--- src/rtl/ssd_scan_decoder.sv ---
// Receive-side decoder for the multiplexed 4-digit seven-segment bus: rebuilds 16-bit frames from stable digits.
// Optional SSD_DP_CAPTURE_EN: capture decimal points into dp_out and include dp in stability comparison.
module ssd_scan_decoder #(
    parameter int STABLE_CYC = 4,
    parameter int FRAME_TMO  = 65535
) (
    input  logic        clk,
    input  logic        rst_n,
    input  logic [3:0]  ssd_ctl,
    input  logic [7:0]  D_ssd,
    output logic [15:0] value,
    output logic        frame_done,
    output logic [3:0]  digit_err,
    output logic        ghost_err,
    output logic [3:0]  dp_out
);

    localparam int            TW       = $clog2(FRAME_TMO + 1);
    localparam logic [7:0]    STB      = 8'(STABLE_CYC);
    localparam logic [TW-1:0] TMO_LOAD = TW'(FRAME_TMO);

    logic [7:0] seg_in;
`ifdef SSD_DP_CAPTURE_EN
    assign seg_in = D_ssd;
`else
    logic unused_dp;
    assign unused_dp = D_ssd[0];
    assign seg_in    = {D_ssd[7:1], 1'b1};
`endif

    logic [3:0]    ctl_m, ctl_s, prev_ctl;
    logic [7:0]    seg_m, seg_s, prev_seg;
    logic [7:0]    cnt, cnt_next;
    logic          armed;
    logic [3:0]    mask;
    logic [TW-1:0] tmo_cnt;
    logic [15:0]   sh_val;
    logic [3:0]    sh_err;

    logic          ctl_chg, same_smp, armed_eff, stable_hit;
    logic          one_low, multi_low, capture, ghost_hit;
    logic [1:0]    dig_idx;
    logic [4:0]    dec;

    function automatic logic [4:0] decode_seg(input logic [6:0] s);
        case (s)
            7'b0000001: decode_seg = {1'b0, 4'h0};
            7'b1001111: decode_seg = {1'b0, 4'h1};
            7'b0010010: decode_seg = {1'b0, 4'h2};
            7'b0000110: decode_seg = {1'b0, 4'h3};
            7'b1001100: decode_seg = {1'b0, 4'h4};
            7'b0100100: decode_seg = {1'b0, 4'h5};
            7'b0100000: decode_seg = {1'b0, 4'h6};
            7'b0001111: decode_seg = {1'b0, 4'h7};
            7'b0000000: decode_seg = {1'b0, 4'h8};
            7'b0000100: decode_seg = {1'b0, 4'h9};
            7'b0001000: decode_seg = {1'b0, 4'hA};
            7'b1100000: decode_seg = {1'b0, 4'hB};
            7'b0110001: decode_seg = {1'b0, 4'hC};
            7'b1000010: decode_seg = {1'b0, 4'hD};
            7'b0110000: decode_seg = {1'b0, 4'hE};
            7'b0111000: decode_seg = {1'b0, 4'hF};
            default:    decode_seg = {1'b1, 4'h0};
        endcase
    endfunction

    always_comb begin
        ctl_chg  = (ctl_s != prev_ctl);
        same_smp = !ctl_chg && (seg_s == prev_seg);
        if (!same_smp)
            cnt_next = 8'd1;
        else if (cnt >= STB)
            cnt_next = STB;
        else
            cnt_next = cnt + 8'd1;
        armed_eff  = armed | ctl_chg;
        stable_hit = armed_eff && (cnt_next == STB);
        one_low    = $onehot(~ctl_s);
        multi_low  = !$onehot0(~ctl_s);
        capture    = stable_hit && one_low;
        ghost_hit  = stable_hit && multi_low;
        case (ctl_s)
            4'b1101: dig_idx = 2'd1;
            4'b1011: dig_idx = 2'd2;
            4'b0111: dig_idx = 2'd3;
            default: dig_idx = 2'd0;
        endcase
        dec = decode_seg(seg_s[7:1]);
    end

    // Synchroniser and previous-sample flops reset to the idle bus (all lines high)
    // so the first post-reset samples never look like a ghost select.
    always_ff @(posedge clk or negedge rst_n) begin
        if (!rst_n) begin
            ctl_m    <= 4'hF;
            ctl_s    <= 4'hF;
            seg_m    <= 8'hFF;
            seg_s    <= 8'hFF;
            prev_ctl <= 4'hF;
            prev_seg <= 8'hFF;
            cnt      <= 8'd0;
            armed    <= 1'b1;
        end else begin
            ctl_m    <= ssd_ctl;
            ctl_s    <= ctl_m;
            seg_m    <= seg_in;
            seg_s    <= seg_m;
            prev_ctl <= ctl_s;
            prev_seg <= seg_s;
            cnt      <= cnt_next;
            armed    <= (capture || ghost_hit) ? 1'b0 : armed_eff;
        end
    end

    always_ff @(posedge clk or negedge rst_n) begin
        if (!rst_n) begin
            mask       <= 4'h0;
            tmo_cnt    <= '0;
            sh_val     <= 16'h0;
            sh_err     <= 4'h0;
            value      <= 16'h0;
            digit_err  <= 4'h0;
            frame_done <= 1'b0;
            ghost_err  <= 1'b0;
        end else begin
            frame_done <= (mask == 4'hF);
            ghost_err  <= ghost_hit;
            if (mask == 4'hF) begin
                value     <= sh_val;
                digit_err <= sh_err;
            end
            // A capture landing on the publish cycle starts the next frame.
            if (capture) begin
                mask    <= ((mask == 4'hF) ? 4'h0 : mask) | ~ctl_s;
                tmo_cnt <= TMO_LOAD;
                sh_val[{dig_idx, 2'b00} +: 4] <= dec[3:0];
                sh_err[dig_idx]               <= dec[4];
            end else if (mask == 4'hF) begin
                mask <= 4'h0;
            end else if (mask != 4'h0) begin
                if (tmo_cnt <= TW'(1))
                    mask <= 4'h0;
                else
                    tmo_cnt <= tmo_cnt - TW'(1);
            end
        end
    end

`ifdef SSD_DP_CAPTURE_EN
    logic [3:0] sh_dp;
    always_ff @(posedge clk or negedge rst_n) begin
        if (!rst_n) begin
            sh_dp  <= 4'h0;
            dp_out <= 4'h0;
        end else begin
            if (capture)
                sh_dp[dig_idx] <= ~seg_s[0];
            if (mask == 4'hF)
                dp_out <= sh_dp;
        end
    end
`else
    assign dp_out = 4'h0;
`endif

endmodule

--- config.mk ---
export PLATFORM = ihp-sg13g2
export DESIGN_NAME = ssd_scan_decoder
export DESIGN_NICKNAME = d
export VERILOG_FILES = /design/src/rtl/ssd_scan_decoder.sv
export SDC_FILE = /design/constraint.sdc
export NUM_CORES = 1
export LEC_CHECK = 0
export BUFFER_PORTS_ARGS = -buffer_cell sg13g2_buf_2
export CORE_ASPECT_RATIO = 0.5
export CORE_MARGIN = 20
export CORE_UTILIZATION = 62
export DETAILED_ROUTE_END_ITERATION = 10
export HOLD_SLACK_MARGIN = 0.06
export PLACE_DENSITY = 0.95
export SLEW_MARGIN = 40
export SYNTH_ARGS = -nofsm -noshare
export SYNTH_HDL_FRONTEND = slang
export SYNTH_SLANG_ARGS = --single-unit
--- constraint.sdc ---
create_clock -name clk -period 3 [get_ports clk]
set_input_delay 0.15 -clock clk [delete_from_list [all_inputs] [get_ports clk]]
set_output_delay 0.15 -clock clk [all_outputs]
set_load 0.01 [all_outputs]
* After elaboration in Yosys (flattened, before gate mapping)
Index checks and enable logic that the tools add are counted.
** Cells by class
- Bitwise logic cells :: 3
- Add/sub/neg operators :: 6
- Reductions and logical operators :: 15
- Shift operators :: 2
- $lt $le $gt $ge :: 5
- Eq/ne operators :: 25
- Mux-type cells :: 18
** Operators by type and width (number)
- $pmux W5 S16 :: 1
- $mux W16 :: 4
- $eq A7 B6 Y1 const B :: 5
- $eq A7 B7 Y1 const B :: 4
- $mux W4 :: 5
- $bwmux W16 :: 1
- $le A16 B1 Y1 const B :: 1
- $mux W8 :: 2
- $shift A4 B6 Y16 const A :: 1
- $shiftx A4 B6 Y16 :: 1
- $sub A16 B1 Y16 const B :: 1
- $eq A7 B3 Y1 const B :: 2
- $eq A7 B4 Y1 const B :: 2
- $eq A4 B4 Y1 const B :: 3
- $add A8 B1 Y8 const B :: 1
- $eq A8 B3 Y1 const B :: 1
- $ge A8 B3 Y1 const B :: 1
- $eq A7 B1 Y1 const B :: 1
- $eq A7 B5 Y1 const B :: 1
- $eq A7 B7 Y1 :: 1
- $logic_not A7 Y1 :: 1
- $neg A4 Y6 :: 1
- $pmux W2 S3 :: 1
- $reduce_bool A3 Y1 :: 2
- 22 further kinds :: 30
** Storage, ports and cells
- Flip-flop bits (word level) :: 104
- Logic and storage cells :: 90
- Input port bits :: 14
- Output and inout port bits :: 26

* Logic depth before layout (Yosys ltp)
Gate-level depths: netlist of run 1.
- Depth in word-level cells :: 9
- Mapped depth :: 7

* Worst setup path before layout of run 1
OpenSTA, ideal clock, no wires.
- Path kind :: register to register
- From :: register ctl_s[2]
- To :: register sh_val[5]
- Setup slack :: 1559 ps
- Path buffers :: 1
- Stages on the path, launching flop included :: 7
- Arrival :: 1318 ps
- Cells stage by stage :: dfrbpq_1 > buf_16 > xnor2_1 > nand4_1 > or3_1 > nor4_2 > mux2_1
** On the way
- Cells in the longest elaborated chain, start to end :: 7
** Ends and longest elaborated chain
- start: declaration :: RTL line 31 : logic [3:0] ctl_m, ctl_s, prev_ctl;
- start signal: assignment :: RTL line 105 : ctl_s <= ctl_m;
- parallel branches: the longest is 7 deep, another holds $neg A4 Y6
- end signal: indexed assignment :: RTL line 136 : sh_val[{dig_idx, 2'b00} +: 4] <= dec[3:0];
- end: declaration :: RTL line 37 : logic [15:0] sh_val;
Several ways; the timed one is not identified.
A chain may end at the register's enable or synchronous reset.

* Worst setup path after layout of run 1
- From :: register ctl_s[0]
- To :: register tmo_cnt[8]
** On the way
- Cells in the longest elaborated chain, start to end :: 9
** Ends and longest elaborated chain
- $ne A4 B4 Y1 :: RTL line 68 : ctl_chg = (ctl_s != prev_ctl);
- $logic_not A1 Y1 :: RTL line 69 : same_smp = !ctl_chg && (seg_s == prev_seg);
- $logic_and A1 B1 Y1 :: RTL line 69
- $mux W8 :: RTL line 70 : if (!same_smp)
- $eq A8 B3 Y1 :: RTL line 77 : stable_hit = armed_eff && (cnt_next == STB);
- $logic_and A1 B1 Y1 :: RTL line 77
- $logic_and A1 B1 Y1 * :: RTL line 80 : capture = stable_hit && one_low;
- $ne A2 B2 Y1 (no source line) or $reduce_bool A2 Y1 (tied branches)
- $reduce_and A3 Y1 (no source line)
- end signal: assignment :: RTL line 144 : tmo_cnt <= tmo_cnt - TW'(1);
- end: declaration :: RTL line 36 : logic [TW-1:0] tmo_cnt;
Every way passes the cells marked *; elsewhere a longest branch is shown, timed or not.

==> results of run 1 <==
-- stage by stage --
stage / cells / cell area [µm²] / hold WS (ps)
after floorplan: 358 / 7700 / 184
after global placement: 405 / 8040 / 184
after detailed placement: 405 / 8040 / 184
after CTS: 446 / 9040 / 71.2
after global routing: 447 / 9060 / 199
final: 447 / 9060 / 194
-- layout by cell type, fill, tap and decap left out, types with 3 or more instances in the layout --
master         Yosys  routed
dfrbpq_1          99      99
and3_1             3       3
a22oi_1            5       5
buf_16             1      16
dlygate4sd3_1      0      12
nor4_2             4       4
nand2b_1           8       8
or3_1              3       3
nor2_1            14      14
xor2_1             6       6
o21ai_1           12      12
nand3b_1           3       3
nand3_1           16      16
tielo              1       4
a21oi_1           11      11
nand2_1           29      29
buf_2              4      34
nor3_1            12      12
buf_1             13      33
xnor2_1           12      12
nand4_1           12      12
or2_1              4       4
nor4_1            12      12
inv_1             20      33
mux2_1            43      43
-- synthesized netlist by cell type (all sizes together) --
cell    count
or3         3
o21ai      12
or2         4
nor3       12
tielo       1
nor2       14
nor4       16
a21oi      11
xor2        6
nand3      16
nand4      12
and3        3
mux2       43
nand2      30
nand2b      8
inv        20
nand3b      3
dfrbpq     99
buf        20
a22oi       5
and2        2
nor2b       2
a221oi      1
xnor2      12
-- logic make-up (layout without fill, tap and decap cells) --
kind of cell | Yosys count | count (layout) | synth area share (%)
AND/OR/NAND/NOR | 125 | 125 | 15.4
AO/OA/AOI/OAI | 29 | 29 | 3.61
XOR/XNOR | 18 | 18 | 3.40
flip-flops | 99 | 99 | 63.2
multiplexers | 43 | 43 | 10.2
buffers and inverters | 40 | 129 | 4.09
other | 1 | 4 | 0.0946
-- power by group through the flow --
stage | Clock (W) | Combinational (W) | Sequential (W)
after floorplan | 0 | 0.0000400 | 0.00181
after global placement | 0 | 0.0000629 | 0.00181
after detailed placement | 0 | 0.0000685 | 0.00182
after CTS | 0.00121 | 0.0000820 | 0.00180
after global routing | 0.00126 | 0.0000917 | 0.00180
final | 0.00121 | 0.0000859 | 0.00180
-- final timing paths --
| check | slack, ps | to | startpoint | cells after the start |
|---|---|---|---|---|
| worst min-delay path | 190 | ctl_s[1] | ctl_m[1] | 0 |
| min in group asynchronous | 440 | sh_err[0] | rst_n | 2 |
| worst max-delay path | 1020 | tmo_cnt[8] | ctl_s[0] | 7 |
| worst max register to register | 1020 | tmo_cnt[8] | ctl_s[0] | 7 |
| worst min register to register | 190 | ctl_s[1] | ctl_m[1] | 0 |
| max in group asynchronous | 1570 | seg_m[7] | rst_n | 6 |
-- layer usage --
metal / up-vias / GRT usage, %
Metal1: 1476 / -
Metal2: 1563 / 23.5
Metal3: 264 / 11.0
Metal4: 14 / 1.09
Metal5: - / 0
-- cell type report --
class,instances,area [µm²]
Clock buffer,17,749
Clock inverter,13,70.8
Fill cell,364,2810
Inverter,20,109
Multi-Input combinational cell,215,2500
Sequential cell,99,4850
Tie cell,4,29.0
Timing Repair Buffer,79,744
-- state kept, by name, summed over array words and instances, names as in the netlist --
name	cells
seg_m	7
digit_err	4
ctl_m	4
ghost_err	1
ctl_s	4
sh_val	16
prev_seg	7
mask	4
sh_err	4
prev_ctl	4
seg_s	7
armed	1
value	16
tmo_cnt	16
cnt	3
frame_done	1
==> metrics.csv, run 1 <==
stage,metric,value,unit
pwr,Psw,0.000469,W
grt,global-route wire length before repair,22.6,mm
logic_synthesis,Seq cells post-synth,99,
final_layout,"Core Util, Final",76.3,%
worst_setup_path,crit path cell chain,xnor2_1 > nand4_1 > nor4_2 > nand2_1 > buf_1 > buf_1 > nand3_1,
clock_network,clk slew on worst S/H paths,30,ps
worst_setup_path,worst-path fanout max,8,
final_layout,share of cells above drive strength 1,12.5,%
place,RD Place Congestion,0.512,
pwr,Comb pwr share,2.8,%
pwr,clock power share,39.1,%
clock_network,Num CTS Buffers,17,
logic_synthesis,post-synthesis sequential area ratio,63.2,%
detailed_routing,Metal2 WL,7.49,mm
detailed_routing,routed len/inst,32.9,µm
timing,post-route minimum period,1980,ps
worst_setup_path,Setup crit end kind,flip-flop,
floorplan,core box area,11900,µm²
logic_synthesis,top cell type by total area after synthesis,dfrbpq_1,
pwr,PD cells,343,nW/µm²
detailed_routing,post-route ant nets,0,
worst_setup_path,Worst Path Arrival,2140,ps
worst_setup_path,CP required,3160,ps
grt,vias in the first global route,3189,
detailed_routing,DRC violations left,0,
floorplan,Die Span X,197,µm
floorplan,Die Ht,119,µm
timing,worst setup margin,1020,ps
clock_network,CTS tree,built,
floorplan,I/O pin cnt,40,
clock_network,Setup Buffers After CTS,0,
logic_synthesis,Synth area leaders,"dfrbpq_1 63%, mux2_1 10%, nand2_1 2.7%",
place,IO buf count,34,
final_layout,synthesis-to-layout area growth,18.0,%
worst_setup_path,Crit-path slowest cell,nand4_1,
floorplan,Tap Count,0,
worst_setup_path,critical path type,reg -> reg,
place,hpwl dp,8.80,mm
detailed_routing,Routed Metal3 length,5.66,mm
floorplan,standard-cell rows,20,
pwr,Power Internal,0.00263,W
worst_setup_path,Worst Path Buf+Inv,2,
clock_network,"Clk Latency, worst-skew pair",290,ps
grt,initial antenna violation count,0,
clock_network,H-tree Lvls,4,
logic_synthesis,Syn Area/Cell,21.6,µm²
timing,RSZ-0062 raised after global routing,no,
worst_setup_path,CP startpoint kind,flip-flop,
pwr,Lkg Pwr,266,nW
logic_synthesis,YS warnings,1,
timing,max-fanout violation count,1,
logic_synthesis,Netlist Area Pre-Place,7670,µm²
logic_synthesis,share of the synthesized area in the top cell type,63.2,%
timing,fmax,505,MHz
floorplan,Starting Density,64.7,%
clock_network,post-CTS sizing,0,
floorplan,die area,23400,µm²
pwr,total design power,0.00310,W
pwr,Reg power frac,58.1,%
run_status,outcome,finished with violations,
clock_network,Sink Count,99,
detailed_routing,via count,3317,
timing,Setup Skew,5.49,ps
timing,pins over their slew limit,0,
detailed_routing,number of DRC markers in iteration 0,353,
detailed_routing,first-pass iteration count of the detailed router,4,
worst_setup_path,Crit path top cell by count,buf_1,
final_layout,fin nets,450,
worst_setup_path,"Largest stage delay, worst path",340,ps
detailed_routing,drt via density,7.42,
run,max_cap viols,0,
detailed_routing,Metal4 Routed Length,1.50,mm
clock_network,cts-stage hold buffer count,11,
pwr,maximum vdd drop,2.34,mV
detailed_routing,max layer used,Metal5,
timing,Final Cycle Share,66.0,%
grt,GRT Residual Overflow,0,
clock_network,maximum clock path buffer count,2,
timing,setup TNS,0,ps
detailed_routing,final WL,14.7,mm
timing,Worst Tran Pin Value,529,ps
timing,Final Setup Violations,0,
final_layout,ant diodes,0,
worst_setup_path,"delay-heaviest family, CP",simple AND/OR/NAND/NOR gates,
worst_hold_path,HP Class,reg -> reg,
place,post-place setup slack,1170,ps
grt,Total GRT Usage,8.46,%
timing,Slew headroom,78.9,%
logic_synthesis,post-synthesis cell count,355,
logic_synthesis,Synth cell types,29,
grt,largest net degree at the start of global routing,17,
clock_network,clk root buf,buf_8,
run_status,failing checks,max-fanout violations,
pwr,switching share of power,15.1,%
timing,final hold vios,0,
Power figures use the tool's default switching activity.
==> inputs of run 2 (changes only) <==
ABC_AREA = 1   (was not set)
CORE_UTILIZATION = 58   (was 62)
PLACE_DENSITY = 0.92   (was 0.95)
clock period = 1.85 ns   (was 3 ns; I/O delays follow)
==> run 2 against run 1 <==
  * The flow still finishes with violations (max-fanout violations)
  * Synthesized area increased by 2.0%
  * Die area increased by 6.6%
  * Clock skew increased by 8.1 ps
  * Worst setup slack got worse by 770 ps
  * Critical path type unchanged
==> metrics.csv, run 2 <==
stage,metric,value,unit,change
floorplan,Starting Density,60.3,%,-4.4 points
grt,largest net degree at the start of global routing,17,,unchanged
timing,Worst Tran Pin Value,410,ps,-119 ps
logic_synthesis,share of the synthesized area in the top cell type,61.9,%,-1.2 points
timing,Final Cycle Share,86.7,%,+21 points
clock_network,Setup Buffers After CTS,0,,unchanged
logic_synthesis,Seq cells post-synth,99,,unchanged
logic_synthesis,post-synthesis sequential area ratio,61.9,%,-1.2 points
timing,setup TNS,0,ps,unchanged
floorplan,I/O pin cnt,40,,unchanged
pwr,total design power,0.00498,W,+61%
pwr,maximum vdd drop,12.4,mV,+430%
clock_network,Sink Count,99,,unchanged
grt,initial antenna violation count,0,,unchanged
timing,final hold vios,0,,unchanged
place,RD Place Congestion,0.493,,-3.6%
timing,max-fanout violation count,1,,unchanged
logic_synthesis,post-synthesis cell count,424,,+19%
grt,global-route wire length before repair,21.0,mm,-6.8%
pwr,Lkg Pwr,318,nW,+20%
floorplan,Tap Count,0,,unchanged
run_status,outcome,finished with violations,,
worst_setup_path,Crit path depth,10,,+3
final_layout,"commonest non-fill, non-tap cell in the layout",nand2_1,,
final_layout,most frequent cells in the layout,"109 x nand2_1, 99 x dfrbpq_1, 48 x inv_1, 40 x buf_2, 30 x nor2_1",,
floorplan,core box area,13000,µm²,+9.5%
detailed_routing,first-pass iteration count of the detailed router,5,,+1
final_layout,Finished Layout Cells,518,,+16%
detailed_routing,number of DRC markers in iteration 0,198,,-44%
clock_network,Num CTS Buffers,17,,unchanged
logic_synthesis,Syn Area/Cell,18.5,µm²,-15%
worst_setup_path,reg2reg path depth,10,,+3
timing,fmax,624,MHz,+23%
run,max_cap viols,0,,unchanged
logic_synthesis,YS warnings,1,,unchanged
run_status,failing checks,max-fanout violations,,
logic_synthesis,"Top FF cell, synth",dfrbpq_1,,
worst_setup_path,CP startpoint kind,flip-flop,,
final_layout,ant diodes,0,,unchanged
place,hpwl dp,8.61,mm,-2.1%
timing,pins over their slew limit,0,,unchanged
floorplan,standard-cell rows,21,,+5.0%
detailed_routing,drt via density,6.36,,-14%
clock_network,H-tree Lvls,4,,unchanged
clock_network,post-CTS sizing,0,,unchanged
final_layout,synthesis-to-layout area growth,17.6,%,
floorplan,die area,25000,µm²,+6.6%
logic_synthesis,Synth area leaders,"dfrbpq_1 62%, nand2_1 10%, mux2_1 4.6%",,
worst_hold_path,HP Class,reg -> reg,,
worst_setup_path,Crit-path slowest cell,nand3_1,,
worst_setup_path,Worst Path Arrival,1770,ps,-370 ps
final_layout,layout filler cell count,509,,+40%
worst_setup_path,critical path type,reg -> reg,,
detailed_routing,routed len/inst,25.5,µm,-23%
worst_setup_path,"delay-heaviest family, CP",simple AND/OR/NAND/NOR gates,,
logic_synthesis,Netlist Area Pre-Place,7830,µm²,+2.0%
clock_network,clk root buf,buf_8,,
clock_network,maximum clock path buffer count,2,,unchanged
detailed_routing,post-route ant nets,0,,unchanged
pwr,PD cells,541,nW/µm²,+58%
timing,post-route minimum period,1600,ps,-377 ps
logic_synthesis,Synth cell types,30,,+3.4%
timing,RSZ-0062 raised after global routing,no,,
detailed_routing,DRC violations left,0,,unchanged
worst_setup_path,crit path cell chain,inv_2 > nand2_2 > nor2_1 > o21ai_1 > nor2_1 > nand3_1 > buf_2 > nor2_2 > nand2_1 > nand2_1,,
worst_setup_path,worst-path fanout max,7,,-1
final_layout,share of cells above drive strength 1,14.5,%,+2.0 points
place,Cells after DPL,476,,+18%
final_layout,fin nets,521,,+16%
worst_setup_path,CP required,2020,ps,-1140 ps
timing,Final Setup Violations,0,,unchanged
logic_synthesis,most frequent cell after synthesis,nand2_1,,
clock_network,clk slew on worst S/H paths,30,ps,about the same
detailed_routing,via count,3292,,-0.75%
floorplan,Die Ht,122,µm,+2.9%
worst_setup_path,Worst Path Buf+Inv,2,,unchanged
clock_network,CTS tree,built,,
detailed_routing,final WL,13.2,mm,-10%
final_layout,Largest regs,"sh_val: 16 flops, tmo_cnt: 16 flops, value: 16 flops",,
place,IO buf count,34,,unchanged
worst_setup_path,Setup crit end kind,flip-flop,,
floorplan,Die Span X,204,µm,+3.5%
timing,Setup Skew,13.6,ps,+8.12 ps
clock_network,"Clk Latency, worst-skew pair",290,ps,about the same
timing,Slew headroom,83.6,%,+4.7 points
grt,vias in the first global route,3260,,+2.2%
worst_hold_path,worst hold path depth,0,,unchanged
logic_synthesis,Synth top cells by count,"109 x nand2_1, 99 x dfrbpq_1, 35 x inv_1, 30 x nor2_1, 26 x nand3_1",,
logic_synthesis,top cell type by total area after synthesis,dfrbpq_1,,
grt,Total GRT Usage,7.36,%,-1.1 points
grt,GRT Residual Overflow,0,,unchanged
worst_setup_path,"Largest stage delay, worst path",260,ps,-80 ps
[run 2: cell count changes after synthesis, sizes merged, moves of 4 or more]
| cell | change |
|---|---|
| nor2b | +10 |
| nand4 | -4 |
| inv | +18 |
| or2 | -4 |
| nor2 | +20 |
| buf | -9 |
| a21oi | -7 |
| a22oi | -5 |
| nand3 | +10 |
| nor4 | -11 |
| nand2 | +83 |
| mux2 | -23 |
[run 2: per-stage QoR]
stage	cell area, µm²	setup WS, ps	util, %	hold WS (ps)
5_1_grt	9210	113	70.9	194
3_3_place_gp	8190	401	63.1	184
2_1_floorplan	7850	669	-	143
3_5_place_dp	8190	339	63.1	184
4_1_cts	9210	271	70.9	192
6_report	9210	246	70.9	192
[run 2: path summary, 6_finish.rpt]
check	slack [ps]	startpoint	endpoint
setup / recovery	250	ctl_s[0]	sh_val[15]
hold / removal	190	seg_m[3]	seg_s[3]
setup reg to reg	250	ctl_s[0]	sh_val[15]
hold reg to reg	190	seg_m[3]	seg_s[3]
max in group asynchronous	800	rst_n	seg_s[2]
min in group asynchronous	420	rst_n	mask[2]
[run 2: final cells by class]
class	count	area [µm²]	share of cell area, %
clock inverters	13	70.8	0.768
repair buffers	72	704	7.64
clock buffers	17	749	8.14
inverters	38	212	2.30
flip-flops and latches	99	4850	52.7
multi-input cells	275	2590	28.2
tie cells	4	29.0	0.315
[run 2: cells by family after synthesis]
logic type / after synthesis / synth area share [%]
and+or+nand+nor: 224 / 24.0
DFF: 99 / 61.9
buffers and inverters: 49 / 4.82
muxes: 20 / 4.63
AOI/OAI and AO/OA: 18 / 2.09
xor gates and xnor gates: 13 / 2.41
other: 1 / 0.0927
[run 2: what timing repair did]
action | CTS | global route
endpoints found under the setup margin | 0 | 0
hold buffers | 12 | 0
hold endpoints to repair | 14 | 0
[run 2: power breakdown]
group / total, W / internal, W / switching, W
sequential: 0.00292 / 0.00290 / 0.0000172
clock: 0.00195 / 0.00131 / 0.000631
combinational: 0.000114 / 0.0000469 / 0.0000672
total: 0.00498 / 0.00426 / 0.000715
[run 2: worst register-to-register path, stage delays in order (launching register included)]
cell and delay [ps]:
dfrbpq_1 220, inv_2 70, nand2_2 80, nor2_1 100
o21ai_1 100, nor2_1 190, nand3_1 260, buf_2 190
nor2_2 120, nand2_1 90, nand2_1 40
[run 2: routing by layer]
layer   GRT usage, %  part of all wire (%)  vias to the layer above  wire length, µm
Metal2          20.3                    50                     1489             6580
Metal4         0.734                   9.9                        0             1300
Metal3          10.1                    40                      191             5330
Metal1             -                     -                     1612                -
Metal5             0                     0                        -                0
==> inputs of run 3 (changes only) <==
CORE_UTILIZATION = 62   (was 58)
PLACE_DENSITY = 0.95   (was 0.92)
clock period = 2.1 ns   (was 1.85 ns; I/O delays follow)
==> run 3 against run 2 <==
  * The flow still finishes with violations (max-fanout violations)
  * Clock power shrank 11%
  * Total power fell by 11%
  * Register-to-register slack got worse by 97 ps
  * Sequential share of layout area increased by 0.11 points
  * Worst setup slack worse by 97 ps
  * Largest power group unchanged
  * Highest routed layer is now Metal5
==> metrics.csv, run 3 (synthesis gave the netlist of run 2 again) <==
stage,metric,value,unit,change
grt,vias in the first global route,3288,,+0.86%
worst_setup_path,"Largest stage delay, worst path",420,ps,+160 ps
grt,Total GRT Usage,8.13,%,+0.77 points
place,hpwl dp,8.62,mm,+0.11%
detailed_routing,number of DRC markers in iteration 0,200,,+1.0%
timing,hold_ws,191,ps,-0.588 ps
detailed_routing,routed len/inst,26.8,µm,+5.2%
timing,Final Cycle Share,92.9,%,+6.2 points
timing,RSZ-0062 raised after global routing,no,,
worst_setup_path,Setup crit end kind,flip-flop,,
timing,fmax,513,MHz,-18%
floorplan,Tap Count,0,,unchanged
pwr,PD cells,480,nW/µm²,-11%
pwr,total design power,0.00441,W,-11%
detailed_routing,first-pass iteration count of the detailed router,4,,-1
run_status,failing checks,max-fanout violations,,
final_layout,share of cells above drive strength 1,14.0,%,-0.53 points
timing,Worst Tran Pin Value,564,ps,+153 ps
timing,Slew headroom,77.5,%,-6.1 points
final_layout,most frequent cells in the layout,"109 x nand2_1, 99 x dfrbpq_1, 48 x inv_1, 37 x buf_2, 30 x nor2_1",,
worst_setup_path,RR Startpoint,seg_s[6],,
run_status,outcome,finished with violations,,
detailed_routing,via count,3290,,-0.061%
floorplan,Die Span X,199,µm,-2.6%
clock_network,Sink Count,99,,unchanged
floorplan,Die Ht,119,µm,-2.2%
clock_network,H-tree Lvls,4,,unchanged
grt,GRT Residual Overflow,0,,unchanged
final_layout,fin nets,519,,-0.38%
clock_network,post-CTS sizing,0,,unchanged
worst_setup_path,Crit path top cell by count,nand2_1,,
timing,final hold vios,0,,unchanged
grt,global-route wire length before repair,21.9,mm,+4.2%
worst_setup_path,CP startpoint kind,flip-flop,,
final_layout,"commonest non-fill, non-tap cell in the layout",nand2_1,,
place,IO buf count,34,,unchanged
worst_setup_path,worst-path fanout max,7,,unchanged
clock_network,maximum clock path buffer count,2,,unchanged
detailed_routing,drt via density,6.38,,+0.33%
timing,Final Setup Violations,0,,unchanged
detailed_routing,final WL,13.8,mm,+4.8%
detailed_routing,DRC violations left,0,,unchanged
timing,Setup Skew,6.95,ps,-6.65 ps
pwr,maximum vdd drop,10.2,mV,-18%
worst_hold_path,HP Class,reg -> reg,,
place,RD Place Congestion,0.492,,-0.20%
pwr,Lkg Pwr,262,nW,-18%
worst_setup_path,Crit-path slowest cell,nand3_1,,
final_layout,synthesis-to-layout area growth,17.4,%,
worst_setup_path,Worst Path Arrival,2120,ps,+350 ps
worst_setup_path,critical path type,reg -> reg,,
pwr,Power Internal,0.00376,W,-12%
pwr,Comb pwr share,2.3,%,about the same
worst_setup_path,crit path cell chain,xnor2_1 > nand2_1 > nor2_2 > nand2_2 > nor3_2 > nand3_1 > buf_1 > inv_2 > nand2_1 > nand2_1,,
floorplan,Starting Density,65.4,%,+5.1 points
pwr,clock power share,39.3,%,+0.2 points
pwr,Psw,0.000654,W,-8.5%
timing,post-route minimum period,1950,ps,+347 ps
timing,max-fanout violation count,1,,unchanged
clock_network,Setup Buffers After CTS,0,,unchanged
grt,initial antenna violation count,0,,unchanged
clock_network,cts-stage hold buffer count,12,,unchanged
pwr,Reg power frac,58.4,%,-0.2 points
floorplan,core box area,12000,µm²,-7.8%
timing,pins over their slew limit,0,,unchanged
clock_network,CTS tree,built,,
timing,worst setup margin,150,ps,-96.7 ps
worst_setup_path,CP required,2270,ps,+250 ps
clock_network,clk slew on worst S/H paths,30,ps,about the same
clock_network,Num CTS Buffers,17,,unchanged
floorplan,I/O pin cnt,40,,unchanged
place,post-place setup slack,423,ps,+84.7 ps
detailed_routing,post-route ant nets,0,,unchanged
floorplan,standard-cell rows,20,,-4.8%
clock_network,clk root buf,buf_8,,
worst_hold_path,hold wc startpoint,ctl_m[0],,
final_layout,ant diodes,0,,unchanged
worst_setup_path,Critical Path Start,seg_s[6],,
final_layout,Largest regs,"sh_val: 16 flops, tmo_cnt: 16 flops, value: 16 flops",,
grt,largest net degree at the start of global routing,17,,unchanged
floorplan,die area,23800,µm²,-4.8%
pwr,switching share of power,14.8,%,+0.47 points
timing,setup TNS,0,ps,unchanged
clock_network,"Clk Latency, worst-skew pair",300,ps,about the same
run,max_cap viols,0,,unchanged
==> run 3: power groups by stage <==
stage	sequential (W)	clock, W	combinational, W
after floorplan	0.00259	0	0.0000399
after global placement	0.00259	0	0.0000782
after detailed placement	0.00259	0	0.0000820
after CTS	0.00257	0.00175	0.0000990
after global routing	0.00257	0.00182	0.000111
final	0.00257	0.00174	0.000102
==> run 3: final cells by class <==
cell class | instances | area (µm²)
tie cells | 4 | 29.0
clock buffers | 17 | 749
flip-flops and latches | 99 | 4850
multi-input cells | 275 | 2590
fillers | 389 | 2790
clock inverters | 13 | 70.8
repair buffers | 70 | 684
inverters | 38 | 212
==> run 3: stage by stage <==
step / cells / utilization, % / area [µm²]
2_1_floorplan: 427 / - / 7850
3_3_place_gp: 474 / 68.3 / 8170
3_5_place_dp: 474 / 68.3 / 8170
4_1_cts: 516 / 76.7 / 9190
5_1_grt: 516 / 76.7 / 9190
6_report: 516 / 76.7 / 9190
==> run 3: per-layer routing <==
layer / global-route usage, % / vias up / routed length (µm)
Metal5: 0 / - / 18
Metal4: 0.983 / 2 / 1070
Metal3: 11.4 / 159 / 5660
Metal2: 21.5 / 1520 / 7100
Metal1: - / 1609 / -
==> run 3: worst paths after layout <==
kind	end	slack, ps	cells past startpoint
worst min register to register	ctl_s[0]	190	0
worst max register to register	mask[1]	150	10
worst max-delay path	mask[1]	150	10
worst min-delay path	ctl_s[0]	190	0
min in group asynchronous	sh_val[11]	380	2
max in group asynchronous	seg_s[3]	1040	5
==> run 3: worst max-delay path, delay by kind of cell, from the launching register on <==
| family | cells | cell delay, ps |
|---|---|---|
| and+or+nand+nor | 7 | 1070 |
| buffers and inverters | 2 | 300 |
| DFF | 1 | 280 |
| xor gates and xnor gates | 1 | 180 |
